<file path="config.mk">
export PLATFORM = asap7
export DESIGN_NAME = uart_tx_fifo
export DESIGN_NICKNAME = d
export VERILOG_FILES = /design/src/rtl/uart_tx_fifo.sv
export SDC_FILE = /design/constraint.sdc
export NUM_CORES = 1
export LEC_CHECK = 0
export BUFFER_PORTS_ARGS = -buffer_cell BUFx4_ASAP7_75t_R
export CAP_MARGIN = 20
export CORE_MARGIN = 1
export CORE_UTILIZATION = 30
export CORNER = BC
export CTS_CLUSTER_DIAMETER = 40
export CTS_CLUSTER_SIZE = 30
export DETAILED_ROUTE_END_ITERATION = 7
export SYNTH_ARGS = -nofsm -noshare
export SYNTH_HDL_FRONTEND = slang
export SYNTH_SLANG_ARGS = --single-unit
export TNS_END_PERCENT = 30
</file>
<file path="constraint.sdc">
# times in ps, capacitances in fF
create_clock -name uart_clk_tx -period 535 [get_ports uart_clk_tx]
set_input_delay 0 -clock uart_clk_tx [delete_from_list [all_inputs] [get_ports uart_clk_tx]]
set_output_delay 0 -clock uart_clk_tx [all_outputs]
set_load 0.5 [all_outputs]
</file>
<file path="src/rtl/uart_tx_fifo.sv">
// ---------------------------------------------------------------------------
// uart_tx_fifo
//
// UART transmitter with a small input FIFO. Upstream logic pushes words
// through a valid/ready handshake. The transmitter pops them and serialises
// each one as a frame: a start bit, the data bits LSB first, an optional
// parity bit, then one or two stop bits. When another word is waiting at the
// end of a frame, the next frame follows with no idle gap.
//
// Parameters
//   DATA_BITS     data bits per frame, 5..9
//   PARITY        0 = none, 1 = odd, 2 = even
//   STOP_BITS     stop bits per frame, 1 or 2
//   CLKS_PER_BIT  uart_clk_tx cycles per bit, >= 1
//   FIFO_DEPTH    input FIFO entries, a power of 2 and >= 2
//
// Ports
//   uart_clk_tx   in   baud clock; all logic runs on its rising edge
//   RST_n         in   synchronous active-low reset
//   tx_data       in   word to transmit, captured only on an accepted write
//   tx_valid      in   tx_data is valid
//   tx_ready      out  FIFO has room (fifo_level != FIFO_DEPTH)
//   uart_tx_data  out  registered serial line, idle high
//   uart_busy     out  high while a frame is on the line
//   tx_done       out  high during the final cycle of each frame's last stop bit
//   fifo_level    out  number of words currently stored
// ---------------------------------------------------------------------------
module uart_tx_fifo #(
    parameter int DATA_BITS    = 8,
    parameter int PARITY       = 0,
    parameter int STOP_BITS    = 1,
    parameter int CLKS_PER_BIT = 1,
    parameter int FIFO_DEPTH   = 4
) (
    input  logic                          uart_clk_tx,
    input  logic                          RST_n,
    input  logic [DATA_BITS-1:0]          tx_data,
    input  logic                          tx_valid,
    output logic                          tx_ready,
    output logic                          uart_tx_data,
    output logic                          uart_busy,
    output logic                          tx_done,
    output logic [$clog2(FIFO_DEPTH):0]   fifo_level
);

    // ------------------------------------------------------------------
    // Elaboration-time parameter checks
    // ------------------------------------------------------------------
    if (DATA_BITS < 5 || DATA_BITS > 9) begin : g_bad_data_bits
        $error("uart_tx_fifo: DATA_BITS must be in 5..9");
    end
    if (PARITY < 0 || PARITY > 2) begin : g_bad_parity
        $error("uart_tx_fifo: PARITY must be 0, 1 or 2");
    end
    if (STOP_BITS != 1 && STOP_BITS != 2) begin : g_bad_stop_bits
        $error("uart_tx_fifo: STOP_BITS must be 1 or 2");
    end
    if (CLKS_PER_BIT < 1) begin : g_bad_clks_per_bit
        $error("uart_tx_fifo: CLKS_PER_BIT must be >= 1");
    end
    if (FIFO_DEPTH < 2 || (FIFO_DEPTH & (FIFO_DEPTH - 1)) != 0) begin : g_bad_fifo_depth
        $error("uart_tx_fifo: FIFO_DEPTH must be a power of 2 and >= 2");
    end

    // ------------------------------------------------------------------
    // Widths and terminal counts
    // ------------------------------------------------------------------
    localparam int PTR_W = $clog2(FIFO_DEPTH);
    localparam int LVL_W = PTR_W + 1;
    localparam int CNT_W = (CLKS_PER_BIT > 1) ? $clog2(CLKS_PER_BIT) : 1;
    localparam int BIT_W = $clog2(DATA_BITS + 1);

    localparam logic [CNT_W-1:0] LAST_CYC  = CNT_W'(CLKS_PER_BIT - 1);
    localparam logic [BIT_W-1:0] LAST_DATA = BIT_W'(DATA_BITS - 1);
    localparam logic [BIT_W-1:0] LAST_STOP = BIT_W'(STOP_BITS - 1);
    localparam logic [LVL_W-1:0] FULL_LVL  = LVL_W'(FIFO_DEPTH);

    typedef enum logic [2:0] {
        IDLE,
        START,
        DATA,
        PARITY_BIT,
        STOP
    } state_t;

    // ------------------------------------------------------------------
    // Input FIFO
    // ------------------------------------------------------------------
    logic [DATA_BITS-1:0] mem [FIFO_DEPTH];
    logic [PTR_W-1:0]     wr_ptr;
    logic [PTR_W-1:0]     rd_ptr;
    logic [LVL_W-1:0]     level_q;
    logic                 push;
    logic                 pop;
    logic [DATA_BITS-1:0] head;
    logic                 head_par;

    // Readiness comes only from the level register, so a pop on the same
    // edge never lets a write into a full FIFO.
    assign tx_ready   = (level_q != FULL_LVL);
    assign fifo_level = level_q;
    assign push       = tx_valid && tx_ready;
    assign head       = mem[rd_ptr];

    // Even parity is the XOR of the data bits; odd parity is its inverse.
    assign head_par = (PARITY == 1) ? ~(^head) : (^head);

    // NOTE: the storage array has no reset; only the pointers and level
    // define which entries are valid, and leaving the array unreset lets it
    // map onto plain RAM cells.
    always_ff @(posedge uart_clk_tx) begin
        if (push) begin
            mem[wr_ptr] <= tx_data;
        end
    end

    // NOTE: every register in a clocked block uses <= so all of them
    // update from the same pre-edge values, regardless of statement order.
    always_ff @(posedge uart_clk_tx) begin
        if (!RST_n) begin
            wr_ptr  <= '0;
            rd_ptr  <= '0;
            level_q <= '0;
        end else begin
            if (push) begin
                wr_ptr <= wr_ptr + 1'b1;
            end
            if (pop) begin
                rd_ptr <= rd_ptr + 1'b1;
            end
            case ({push, pop})
                2'b10:   level_q <= level_q + 1'b1;
                2'b01:   level_q <= level_q - 1'b1;
                default: level_q <= level_q;
            endcase
        end
    end

    // ------------------------------------------------------------------
    // Transmit FSM
    // ------------------------------------------------------------------
    state_t               state_q, state_d;
    logic [CNT_W-1:0]     cyc_q, cyc_d;
    logic [BIT_W-1:0]     bit_q, bit_d;
    logic [DATA_BITS-1:0] shift_q, shift_d;
    logic                 par_q, par_d;
    logic                 line_q, line_d;
    logic                 busy_q, busy_d;
    logic                 bit_end;
    logic                 load;

    // Last cycle of the bit currently on the line.
    assign bit_end = (cyc_q == LAST_CYC);

    // Asserted for exactly the final cycle of the last stop bit.
    assign tx_done = (state_q == STOP) && bit_end && (bit_q == LAST_STOP);

    assign uart_tx_data = line_q;
    assign uart_busy    = busy_q;

    always_ff @(posedge uart_clk_tx) begin
        if (!RST_n) begin
            state_q <= IDLE;
            cyc_q   <= '0;
            bit_q   <= '0;
            shift_q <= '0;
            par_q   <= 1'b0;
            line_q  <= 1'b1;
            busy_q  <= 1'b0;
        end else begin
            state_q <= state_d;
            cyc_q   <= cyc_d;
            bit_q   <= bit_d;
            shift_q <= shift_d;
            par_q   <= par_d;
            line_q  <= line_d;
            busy_q  <= busy_d;
        end
    end

    // The line and busy flag are registered, so each branch sets the value
    // the line must carry during the cycle that follows the edge.
    // NOTE: every output of this block gets a default first, so no path can
    // leave one unassigned and infer a latch.
    always_comb begin
        state_d = state_q;
        cyc_d   = bit_end ? '0 : cyc_q + 1'b1;
        bit_d   = bit_q;
        shift_d = shift_q;
        par_d   = par_q;
        line_d  = line_q;
        busy_d  = busy_q;
        load    = 1'b0;

        case (state_q)
            IDLE: begin
                cyc_d  = '0;
                bit_d  = '0;
                line_d = 1'b1;
                busy_d = 1'b0;
                load   = (level_q != '0);
            end

            START: begin
                if (bit_end) begin
                    state_d = DATA;
                    bit_d   = '0;
                    line_d  = shift_q[0];
                    shift_d = shift_q >> 1;
                end
            end

            DATA: begin
                if (bit_end) begin
                    if (bit_q == LAST_DATA) begin
                        bit_d = '0;
                        if (PARITY != 0) begin
                            state_d = PARITY_BIT;
                            line_d  = par_q;
                        end else begin
                            state_d = STOP;
                            line_d  = 1'b1;
                        end
                    end else begin
                        bit_d   = bit_q + 1'b1;
                        line_d  = shift_q[0];
                        shift_d = shift_q >> 1;
                    end
                end
            end

            PARITY_BIT: begin
                if (bit_end) begin
                    state_d = STOP;
                    bit_d   = '0;
                    line_d  = 1'b1;
                end
            end

            STOP: begin
                if (bit_end) begin
                    if (bit_q == LAST_STOP) begin
                        bit_d = '0;
                        if (level_q != '0) begin
                            // Chain straight into the next frame.
                            load = 1'b1;
                        end else begin
                            state_d = IDLE;
                            line_d  = 1'b1;
                            busy_d  = 1'b0;
                        end
                    end else begin
                        bit_d = bit_q + 1'b1;
                    end
                end
            end

            default: begin
                state_d = IDLE;
                cyc_d   = '0;
                bit_d   = '0;
                line_d  = 1'b1;
                busy_d  = 1'b0;
            end
        endcase

        // Start a frame from the FIFO head: the start bit goes on the line
        // at this same edge.
        if (load) begin
            state_d = START;
            cyc_d   = '0;
            bit_d   = '0;
            shift_d = head;
            par_d   = head_par;
            line_d  = 1'b0;
            busy_d  = 1'b1;
        end
    end

    assign pop = load;

endmodule

</file>
==> impl_summary.txt, run 1 <==
----------------------------------------------------
[Placed design]
  Port bufs ... 17
  Final Wtd Congestion ... 0.5186
  Placed wire-length estimate ... 511 um

[Global route]
  Global-route wire length before repair ... 1261 um
  Pin count of the biggest net entering global routing ... 33
  GRT Residual Overflow ... 0
  Aggregate global-route resource usage ... 5.103%
  Number of global-route vias before repair ... 2,696

[Synth]
  FFs w/ async S/R, synth ... 0%
  Most used flip-flop cell after synthesis ... DFFHQNx1
  Count of state elements after synthesis ... 59
  Number of distinct library cell variants in the gate-level netlist after synthesis ... 30
  Largest area contributor in the netlist ... DFFHQNx1
  Number of nets produced by synthesis ... 337
  Netlist area before placement ... 41.86 um2
  Most frequent cell after synthesis ... DFFHQNx1
  Part of the Yosys area used for sequential elements ... 41.10%
  Yosys warns ... 1
  Instance count of the mapped netlist ... 326
  Synth Area per Inst ... 0.1284 um2
  Area contributors post-synth ... DFFHQNx1 (41%), OA211x2 (8.6%), AO21x1 (7.9%), NOR2x1 (6.3%), NAND2x1 (4.2%)
  List of most frequent post-synthesis cells ... DFFHQNx1 (59), AO21x1 (38), OA211x2 (31)
  Area share of the leading cell type in the synthesized netlist ... 41.10%

[STA]
  Unrepaired setup endpoints after global routing ... false
  Slew Limit Headroom ... 41.66%
  Final worst-path cycle share ... 43.30%
  Final slew viol count ... 0
  Aggregate negative setup slack ... 0 ps
  Worst clock skew ... 3.081 ps
  Final setup fails ... 0
  Max frequency ... 4317 MHz
  Min Tclk post-route ... 231.7 ps
  Total count of hold-check failures in the final report ... 0
  Slew at the pin closest to its max-slew limit ... 186.7 ps

[Critical path]
  Critical Path Start Type ... flop
  Critical path fanouts, max ... 16
  Worst setup path start ... fifo_level[0]
  Start of the worst register-to-register path ... fifo_level[0]
  R2R Path End ... mem[1][5]
  Arrival time at the worst endpoint ... 275 ps
  Crit path to ... mem[1][5]
  Worst Path Class, Setup ... flop to flop
  Type of element capturing the critical path ... flop
  R2R Setup Slk ... 303 ps
  Reg2reg path depth ... 6
  Crit path required time ... 579 ps

[Clock network]
  Post-CTS setup buffer count ... 0
  Clock-pin slew reported for the worst setup and hold paths after clock tree synthesis ... 15 ps
  Maximum buffer depth of the clock tree ... 2
  Clock sink total ... 59
  Number of gates resized after cts ... 0
  Hold-fix buffers at CTS ... 30
  Number of clock buffers inserted by TritonCTS ... 9
  Root Driver ... BUFx4
  Clock Latency Late Sink ... 46 ps
  Level count of the clock H-tree ... 3
  Clock tree from TritonCTS ... built

[Power]
  Largest voltage drop on the vdd net ... 2.567 mV
  Leak Pwr ... 0.02902 uW
  Ratio of total power to cell area ... 15,270 mW/mm2

[Cells and area]
  Layout overhead on the synthesized area ... 15.57%
  Number of nets in the layout ... 375
  Final standard cell utilization of the core ... 35.40%
  Filler Cells Inserted ... 654
  Diode insertion count for antenna repair ... 0
  Fraction of final layout cells with drive strength greater than 1 ... 35.05%

[Min path]
  Path class of the lowest-slack min-delay path ... primary input to flop

[Detailed routing]
  M2 Routed Length ... 316 um
  Wire length on M3 ... 366 um
  Via count ... 2,837
  Number of design-rule violations left by the first detailed-router iteration ... 65
  Residual DRC ... 0
  Post-DRT Antenna Nets ... 0
  Routed Wire Length ... 752 um
  Detailed-route vias per instance ... 6.249
  M4 Wirelength ... 47 um
  Drt pass-1 iters ... 2
  Average wire per cell in the routed design ... 1.656 um

[Floorplanning]
  Die outline width ... 13.81 um
  Placeable core area ... 136.7 um2
  Die footprint ... 190.8 um2
  Number of standard-cell rows in the floorplan ... 43
  Effective utilization at floorplan ... 30.63%
  Io pins ... 18
  Die Span Y ... 13.81 um

[Status]
  Outcome ... finished, final reports clean

[Flow run]
  Number of max-capacitance violations reported ... 0

----------------------------------------------------
## cell usage in the layout (no fill, tap or decap)
master     n
AND4x1    12
OA21x2    13
AND2x4     1
NAND3x1    1
INVx1     30
OR4x1      1
AND4x2     1
AOI21x1   11
DFFHQNx1  59
NOR3x1     1
NAND2x2    1
OAI21x1    4
NOR2x1    30
OA221x2    1
OR2x2      3
INVx5      1
BUFx4     26
AOI211x1   2
BUFx12     2
AO221x1    1
INVx3      2
AOI22x1    2
AO21x1    38
BUFx2     34
AND3x1    14
TIELOx1    1
OA211x2   31
NAND2x1   20
OR3x1     11
XNOR2x2    4
OR5x1      1
AND2x2     9
## power by group
| group | switching (uW) | internal, uW | total [uW] |
|---|---|---|---|
| registers | 49.7 | 265 | 315 |
| clock network | 64.0 | 70.8 | 135 |
| logic | 127 | 162 | 289 |
## how the worst min path moves through the flow
| stage | from | endpoint | slack (ps) | cells past startpoint |
|---|---|---|---|---|
| 3_3_place_gp | tx_data[5] | mem[1][5] | 24 | 2 |
| 5_1_grt | tx_data[3] | mem[1][3] | 0.1 | 4 |
| 2_1_floorplan | tx_data[0] | mem[0][0] | 4 | 1 |
| 6_report | tx_data[3] | mem[0][3] | 1 | 4 |
| 3_5_place_dp | tx_data[0] | mem[2][0] | 24 | 2 |
| 4_1_cts | tx_data[7] | mem[0][7] | 0.04 | 4 |
## final cells by class
cell class,count,area [um2],area share [%]
multi-input cells,213,21.46,44.36
clock inverters,3,0.2479,0.5124
inverters,30,1.312,2.712
clock buffers,12,1.458,3.014
tie cells,1,0.04374,0.09042
well taps,86,2.508,5.184
repair buffers,50,4.141,8.559
flip-flops and latches,59,17.20,35.56
## sequential cells by signal, indices dropped and copies added (netlist names), named ones only
| signal | flops |
|---|---|
| mem | 32 |
| shift_q | 8 |
| bit_q | 4 |
| fifo_level | 3 |
| state_q | 3 |
| rd_ptr | 2 |
| wr_ptr | 2 |
| cyc_q | 1 |
| uart_busy | 1 |
| uart_tx_data | 1 |
## critical path: stages, from the launching register on
cell,delay [ps]
DFFHQNx1,48
NAND2x1,23
OA21x2,37
AND3x1,65
NOR2x1,16
AO21x1,18
BUFx2,14
## metal layers
metal / vias to the layer above / share of wire, % / track usage [%]
M7: - / 0 / 0
M6: 0 / 0 / 0
M5: 0 / 2.9 / 1.807
M4: 17 / 6.3 / 1.629
M3: 94 / 49 / 9.900
M2: 1525 / 42 / 11.63
M1: 1201 / - / -
## cell families after synthesis
family                    Yosys count  synth area share [%]
other                               1                0.1045
AOI/OAI and AO/OA                 103                 26.37
buffers and inverters              53                 7.524
xor gates and xnor gates            4                 1.533
and+or+nand+nor                   106                 23.37
DFF                                59                 41.10
## through the flow
stage	cells	total power, uW	area, um2	setup WS, ps	hold WS, ps
6_report	454	738.8	48.38	303.3	1.249
2_1_floorplan	326	567.0	41.86	340.4	3.579
3_3_place_gp	406	595.9	44.26	310.0	23.84
4_1_cts	451	740.9	48.16	307.3	0.03710
3_5_place_dp	406	597.6	44.26	309.2	23.64
5_1_grt	454	765.1	48.38	297.9	0.1465
(Power assumes the default switching activity.)
==> inputs of run 2 (changes only) <==
--- a/config.mk
+++ b/config.mk
@@ -5,6 +5,7 @@
 export SDC_FILE = /design/constraint.sdc
 export NUM_CORES = 1
 export LEC_CHECK = 0
+export ABC_AREA = 1
 export BUFFER_PORTS_ARGS = -buffer_cell BUFx4_ASAP7_75t_R
 export CAP_MARGIN = 20
 export CORE_MARGIN = 1
==> constraint.sdc (replaced) <==
# times in ps, capacitances in fF
create_clock -name uart_clk_tx -period 210 [get_ports uart_clk_tx]
set_input_delay 0 -clock uart_clk_tx [delete_from_list [all_inputs] [get_ports uart_clk_tx]]
set_output_delay 0 -clock uart_clk_tx [all_outputs]
set_load 0.5 [all_outputs]
==> run 2 against run 1 <==
  * Worst setup slack worse by 290 ps
  * Hold slack gained 1.6 ps
  * Flip-flop and latch count unchanged
  * Critical path type unchanged
  * Maximum frequency grew 16%
  * Critical endpoint is now shift_q[7]
  * Clock-buffer cell count increased by 1
  * Largest power group is now combinational logic
  * Power grew to 3.7 times the previous value
  * Global-route usage shrank 0.076 points
  * Sequential share of layout area down 3.4 points
  * Clock power grew to 3.9 times the previous value
  * Cell count increased by 9.9%
  * Sequential power grew to 2.7 times the previous value
==> impl_summary.txt, run 2 <==
----------------------------------------------------
[Floorplanning]
  Io pins ... 18 (unchanged)
  Die outline width ... 14.01 um (+1.4%)
  Die footprint ... 196.3 um2 (+2.9%)
  Number of standard-cell rows in the floorplan ... 44 (+2.3%)
  Die Span Y ... 14.01 um (+1.4%)
  Placeable core area ... 141.8 um2 (+3.7%)
  Effective utilization at floorplan ... 30.52% (-0.11 points)

[Min path]
  Path class of the lowest-slack min-delay path ... primary input to flop
  Worst hold endpoint ... fifo_level[0]
  Start point of the worst hold path ... RST_n
  Cells on Worst Hold Path ... 5 (+1)

[Cells and area]
  Fraction of final layout cells with drive strength greater than 1 ... 37.23% (+2.2 points)
  Final standard cell utilization of the core ... 37.68% (+2.3 points)
  Most frequent cells in the layout ... DFFHQNx1 (59), AO21x1 (45), INVx1 (39), OA21x2 (39), NAND2x1 (36)
  Filler Cells Inserted ... 674 (+3.1%)
  Layout overhead on the synthesized area ... 23.45%
  Total area of multi-input combinational cells ... 22.82 um2 (+6.3%)
  Largest registers in the final layout ... mem (32), shift_q (8), bit_q (4)
  Reg area ... 17.20 um2 (unchanged)
  Diode insertion count for antenna repair ... 0 (unchanged)
  Flip-flop count of the largest register, all copies and words added ... 32 (unchanged)
  Most common cell after layout, fill and taps aside ... DFFHQNx1
  Number of nets in the layout ... 417 (+11%)
  Register with the highest flop count ... mem

[Global route]
  Pin count of the biggest net entering global routing ... 19 (-42%)
  Number of global-route vias before repair ... 2,827 (+4.9%)
  GRT Residual Overflow ... 0 (unchanged)
  Global-route wire length before repair ... 1259 um (-0.16%)
  Aggregate global-route resource usage ... 5.027% (-0.076 points)

[Clock network]
  Maximum buffer depth of the clock tree ... 2 (unchanged)
  Clock-pin slew reported for the worst setup and hold paths after clock tree synthesis ... 17 ps (+2 ps)
  Clock sink total ... 59 (unchanged)
  Level count of the clock H-tree ... 3 (unchanged)
  Number of gates resized after cts ... 0 (unchanged)
  Number of clock buffers inserted by TritonCTS ... 9 (unchanged)
  Clock Latency Late Sink ... 46 ps (about the same)
  Clock tree from TritonCTS ... built
  Root Driver ... BUFx4

[Critical path]
  R2R Path End ... shift_q[7]
  Number of buffers and inverters on the critical path ... 2 (+1)
  Critical path fanouts, max ... 6 (-10)
  Slowest cell on the critical path ... DFFHQNx1
  Start of the worst register-to-register path ... bit_q[0]
  R2R Setup Slk ... 10 ps (-293 ps)
  Worst Path Class, Setup ... flop to flop
  Top cell family by delay on the critical path ... compound AO/OA/AOI/OAI gates
  Arrival time at the worst endpoint ... 234 ps (-41 ps)
  Crit path required time ... 244 ps (-334 ps)
  Slowest Stage Delay on Critical Path ... 49 ps (-16 ps)
  Cell chain of the critical path ... NAND2x1 > NOR2x1 > INVx1 > OAI21x1 > NAND2x2 > BUFx3 > AO21x1 > AOI21x1
  Critical Path Start Type ... flop
  Type of element capturing the critical path ... flop
  Reg2reg path depth ... 8 (+2)

[STA]
  Worst clock skew ... 3.065 ps (-0.01603 ps)
  Max frequency ... 5012 MHz (+16%)
  Unrepaired setup endpoints after global routing ... false
  Total count of hold-check failures in the final report ... 0 (unchanged)
  Final worst-path cycle share ... 95.02% (+52 points)
  Final setup fails ... 0 (unchanged)
  Final hold slack ... 2.841 ps (+1.593 ps)
  Min Tclk post-route ... 199.5 ps (-32.12 ps)
  Slew Limit Headroom ... 74.19% (+33 points)
  Final slew viol count ... 0 (unchanged)
  Aggregate negative setup slack ... 0 ps (unchanged)
  Worst Slack Setup Final ... 10.46 ps (-292.9 ps)
  Slew at the pin closest to its max-slew limit ... 82.60 ps (-104.1 ps)

[Detailed routing]
  Via count ... 2,888 (+1.8%)
  M2 Routed Length ... 314 um (-0.63%)
  Detailed-route vias per instance ... 5.788 (-7.4%)
  Average wire per cell in the routed design ... 1.469 um (-11%)
  Routed Wire Length ... 733 um (-2.5%)
  Post-DRT Antenna Nets ... 0 (unchanged)
  M4 Wirelength ... 40 um (-15%)
  Number of design-rule violations left by the first detailed-router iteration ... 17 (-74%)
  Residual DRC ... 0 (unchanged)
  Drt pass-1 iters ... 2 (unchanged)
  Wire length on M3 ... 363 um (-0.82%)

[Synth]
  Netlist area before placement ... 43.27 um2 (+3.4%)
  Area share of the leading cell type in the synthesized netlist ... 39.76% (-1.3 points)
  Instance count of the mapped netlist ... 341 (+4.6%)
  Count of state elements after synthesis ... 59 (unchanged)
  FFs w/ async S/R, synth ... 0% (unchanged)
  Number of distinct library cell variants in the gate-level netlist after synthesis ... 30 (unchanged)
  Largest area contributor in the netlist ... DFFHQNx1
  Synth Area per Inst ... 0.1269 um2 (-1.2%)
  List of most frequent post-synthesis cells ... DFFHQNx1 (59), AO21x1 (45), INVx1 (39), OA21x2 (39), NAND2x1 (36)
  Most frequent cell after synthesis ... DFFHQNx1
  Area contributors post-synth ... DFFHQNx1 (40%), OA21x2 (9.2%), AO21x1 (9.1%), NAND2x1 (7.3%), NOR2x1 (6.7%)
  Most used flip-flop cell after synthesis ... DFFHQNx1
  Part of the Yosys area used for sequential elements ... 39.76% (-1.3 points)
  Number of nets produced by synthesis ... 352 (+4.5%)
  Yosys warns ... 1 (unchanged)

[Status]
  Outcome ... finished, final reports clean

[Power]
  Ratio of total power to cell area ... 51,790 mW/mm2 (+240%)
  Leak Pwr ... 0.03259 uW (+12%)
  Total power draw ... 2767 uW (+270%)
  Largest voltage drop on the vdd net ... 9.616 mV (+270%)

[Placed design]
  Final Wtd Congestion ... 0.5093 (-1.8%)
  Placed wire-length estimate ... 507.2 um (-0.74%)
  Dpl ws ... 7.062 ps (-302.2 ps)
  Port bufs ... 17 (unchanged)

[Flow run]
  Number of max-capacitance violations reported ... 0 (unchanged)

----------------------------------------------------
[run 2: changes by cell type after synthesis, sizes merged, moves of 4 or more]
| cell | previous run | this run |
|---|---|---|
| AND3 | 14 | 4 |
| AND4 | 13 | 0 |
| AO21 | 38 | 45 |
| AOI21 | 11 | 20 |
| BUF | 23 | 13 |
| INV | 30 | 43 |
| NAND2 | 21 | 45 |
| NOR2 | 30 | 38 |
| OA21 | 13 | 39 |
| OA211 | 31 | 2 |
| OAI21 | 4 | 14 |
| OR3 | 11 | 0 |
| XNOR2 | 4 | 0 |
[run 2: final cells by class]
cell class	instances	area share, %
clock buffer	13	4.612
clock inverter	3	0.9552
inverter	43	3.712
multi-input combinational	225	42.71
sequential	59	32.21
tap	88	4.803
tie	1	0.08188
timing repair buffer	67	10.92
[run 2: where the power goes]
group | switching [uW] | total (uW) | internal (uW)
combinational | 733 | 1390 | 659
sequential | 109 | 850 | 741
clock | 190 | 524 | 335
[run 2: timing repair]
item	4_1_cts	5_1_grt
setup buffers	0	0
hold buffers	35	0
endpoints found under the hold margin	42	0
[run 2: worst register-to-register path, stage by stage (launching register included)]
cell and delay [ps]:
DFFHQNx1 49, NAND2x1 13, NOR2x1 13, INVx1 16, OAI21x1 28, NAND2x2 19
BUFx3 23, AO21x1 20, AOI21x1 8
[run 2: through the flow]
step | instances | area, um2
floorplan | 341 | 43.27
global placement | 448 | 47.90
detailed placement | 448 | 47.90
CTS | 499 | 53.42
global route | 499 | 53.42
finish | 499 | 53.42
[run 2: worst max path at each step]
stage                     from          to  slack (ps)  cells after the start
floorplan           state_q[1]        flop           3                      8
global placement      bit_q[0]  shift_q[6]           9                      8
detailed placement    bit_q[0]  shift_q[6]           7                      8
CTS                   bit_q[0]  shift_q[6]          10                      8
global route          bit_q[0]  shift_q[5]           2                      9
finish                bit_q[0]  shift_q[7]          10                      8
[run 2: routing by layer]
metal	vias to the layer above	share of wire, %	global-route usage (%)
M1	1238	-	-
M2	1550	43	10.92
M3	80	50	10.07
M4	20	5.5	2.053
M5	0	1.9	1.401
M6	0	0	0
M7	-	0	0
[run 2: logic make-up after synthesis]
logic type | after synthesis | share of synthesized area, %
buffers and inverters | 56 | 7.412
flip-flops | 59 | 39.76
AO/OA/AOI/OAI | 124 | 29.48
AND/OR/NAND/NOR | 101 | 23.25
other | 1 | 0.1011
==> inputs of run 3 (changes only) <==
--- a/config.mk
+++ b/config.mk
@@ -9,7 +9,7 @@
 export BUFFER_PORTS_ARGS = -buffer_cell BUFx4_ASAP7_75t_R
 export CAP_MARGIN = 20
 export CORE_MARGIN = 1
-export CORE_UTILIZATION = 30
+export CORE_UTILIZATION = 35
 export CORNER = BC
 export CTS_CLUSTER_DIAMETER = 40
 export CTS_CLUSTER_SIZE = 30
==> run 3 against run 2 <==
  * Flip-flop and latch count unchanged
  * Sequential power increased by 0.7%
  * Non-clock buffer count increased by 2
  * Maximum frequency increased by 1.6%
  * Routed wire length decreased by 2.0%
  * Hold slack improved by 0.90 ps
  * Die area decreased by 12%
  * Largest cell class unchanged
==> impl_summary.txt, run 3 (synthesis results as in run 2) <==
----------------------------------------------------
[Clock network]
  Clock tree from TritonCTS ... built
  Maximum buffer depth of the clock tree ... 2 (unchanged)
  Root Driver ... BUFx4
  Number of gates resized after cts ... 0 (unchanged)
  Clock-pin slew reported for the worst setup and hold paths after clock tree synthesis ... 15 ps (-2 ps)
  Post-CTS setup buffer count ... 0 (unchanged)
  Level count of the clock H-tree ... 3 (unchanged)
  Clock sink total ... 59 (unchanged)
  Number of clock buffers inserted by TritonCTS ... 9 (unchanged)
  Clock Latency Late Sink ... 46 ps (about the same)

[Power]
  Leak Pwr ... 0.03181 uW (-2.4%)
  Total power draw ... 2625 uW (-5.1%)
  Largest voltage drop on the vdd net ... 19.21 mV (+100%)
  Ratio of total power to cell area ... 50,220 mW/mm2 (-3.0%)

[Floorplanning]
  Placeable core area ... 119.6 um2 (-16%)
  Die outline width ... 13.12 um (-6.4%)
  Effective utilization at floorplan ... 36.19% (+5.7 points)
  Die Span Y ... 13.12 um (-6.4%)
  Number of standard-cell rows in the floorplan ... 40 (-9.1%)
  Die footprint ... 172.1 um2 (-12%)
  Io pins ... 18 (unchanged)

[STA]
  Final hold slack ... 3.739 ps (+0.8980 ps)
  Min Tclk post-route ... 196.4 ps (-3.177 ps)
  Slew at the pin closest to its max-slew limit ... 81.46 ps (-1.141 ps)
  Worst clock skew ... 3.078 ps (+0.01344 ps)
  Slew Limit Headroom ... 74.54% (+0.36 points)
  Unrepaired setup endpoints after global routing ... false
  Final worst-path cycle share ... 93.51% (-1.5 points)
  Aggregate negative setup slack ... 0 ps (unchanged)
  Final slew viol count ... 0 (unchanged)
  Final setup fails ... 0 (unchanged)
  Max frequency ... 5093 MHz (+1.6%)
  Total count of hold-check failures in the final report ... 0 (unchanged)

[Critical path]
  Worst Path Class, Setup ... flop to flop
  Type of element capturing the critical path ... flop
  Critical Path Start Type ... flop
  Crit path required time ... 244 ps (about the same)
  Arrival time at the worst endpoint ... 231 ps (-3 ps)
  Critical path fanouts, max ... 6 (unchanged)
  Reg2reg path depth ... 8 (unchanged)
  Start of the worst register-to-register path ... state_q[2]
  R2R Setup Slk ... 14 ps (+3 ps)
  R2R Path End ... state_q[1]

[Cells and area]
  Register with the highest flop count ... mem
  Area of all placed cells without fillers ... 52.27 um2 (-2.2%)
  Most frequent cells in the layout ... DFFHQNx1 (59), AO21x1 (45), INVx1 (39), OA21x2 (39), BUFx2 (37)
  Flip-flop count of the largest register, all copies and words added ... 32 (unchanged)
  Diode insertion count for antenna repair ... 0 (unchanged)
  Layout overhead on the synthesized area ... 20.79%
  Most common cell after layout, fill and taps aside ... DFFHQNx1
  Final standard cell utilization of the core ... 43.72% (+6.0 points)
  Fraction of final layout cells with drive strength greater than 1 ... 37.38% (+0.15 points)
  Number of nets in the layout ... 419 (+0.48%)
  Largest registers in the final layout ... mem (32), shift_q (8), bit_q (4)

[Placed design]
  Port bufs ... 17 (unchanged)
  Final Wtd Congestion ... 0.5130 (+0.73%)
  DP Area ... 47.69 um2 (-0.43%)
  Placed wire-length estimate ... 501 um (-1.2%)

[Min path]
  Worst hold endpoint ... wr_ptr[0]
  Cells on Worst Hold Path ... 5 (unchanged)
  Path class of the lowest-slack min-delay path ... primary input to flop
  Start point of the worst hold path ... tx_valid

[Detailed routing]
  Drt pass-1 iters ... 2 (unchanged)
  Via count ... 2,895 (+0.24%)
  Post-DRT Antenna Nets ... 0 (unchanged)
  Average wire per cell in the routed design ... 1.459 um (-0.65%)
  Detailed-route vias per instance ... 5.884 (+1.7%)
  Residual DRC ... 0 (unchanged)
  Number of design-rule violations left by the first detailed-router iteration ... 45 (+28)
  Routed Wire Length ... 718 um (-2.0%)

[Global route]
  Number of global-route vias before repair ... 2,815 (-0.42%)
  Aggregate global-route resource usage ... 5.341% (+0.31 points)
  Global-route wire length before repair ... 1225 um (-2.7%)
  GRT Residual Overflow ... 0 (unchanged)
  Pin count of the biggest net entering global routing ... 19 (unchanged)

[Flow run]
  Number of max-capacitance violations reported ... 0 (unchanged)

[Status]
  Outcome ... finished, final reports clean

----------------------------------------------------
## run 3: through the flow
step,setup slack (ps),instances
2_1_floorplan,2.949,341
3_3_place_gp,11.37,441
3_5_place_dp,12.65,441
4_1_cts,12.27,492
5_1_grt,4.740,492
6_report,13.64,492
## run 3: critical path, cell delays in order, from the launching register on
cell and delay [ps]:
DFFHQNx1 50, BUFx3 24, NOR2x2 11, BUFx3 20, OAI21x1 11, AND2x2 23
NAND3x1 21, NOR2x1 13, AOI211x1 11
## run 3: power breakdown
| part | internal, uW | switching [uW] | total [uW] |
|---|---|---|---|
| registers | 742 | 114 | 856 |
| clock network | 221 | 165 | 385 |
| logic | 657 | 727 | 1380 |
## run 3: area by class of cell
type | instances | area [um2]
well taps | 80 | 2.333
flip-flops and latches | 59 | 17.20
inverters | 43 | 1.983
clock buffers | 13 | 1.779
fillers | 609 | 67.29
clock inverters | 2 | 0.1750
repair buffers | 69 | 5.934
multi-input cells | 225 | 22.82
tie cells | 1 | 0.04374
## run 3: timing repair
action,CTS,global route
hold buffers,36,0
hold endpoints to repair,42,0
endpoints found under the setup margin,0,0
## run 3: how the worst max path moves through the flow
stage | cells past startpoint | slack [ps] | end | startpoint
after CTS | 8 | 12 | state_q[1] | state_q[2]
final | 8 | 14 | state_q[1] | state_q[2]
after global placement | 8 | 11 | shift_q[6] | bit_q[0]
after floorplan | 8 | 3 | flop | state_q[1]
after detailed placement | 8 | 13 | shift_q[6] | bit_q[0]
after global routing | 8 | 5 | state_q[1] | state_q[2]
## run 3: metal layers
| metal | GRT usage [%] | wire length, um | vias up |
|---|---|---|---|
| M2 | 12.05 | 323 | 1559 |
| M3 | 10.26 | 342 | 76 |
| M1 | - | - | 1241 |
| M7 | 0 | 0 | - |
| M6 | 0 | 0 | 0 |
| M4 | 2.328 | 36 | 17 |
| M5 | 1.468 | 15 | 2 |
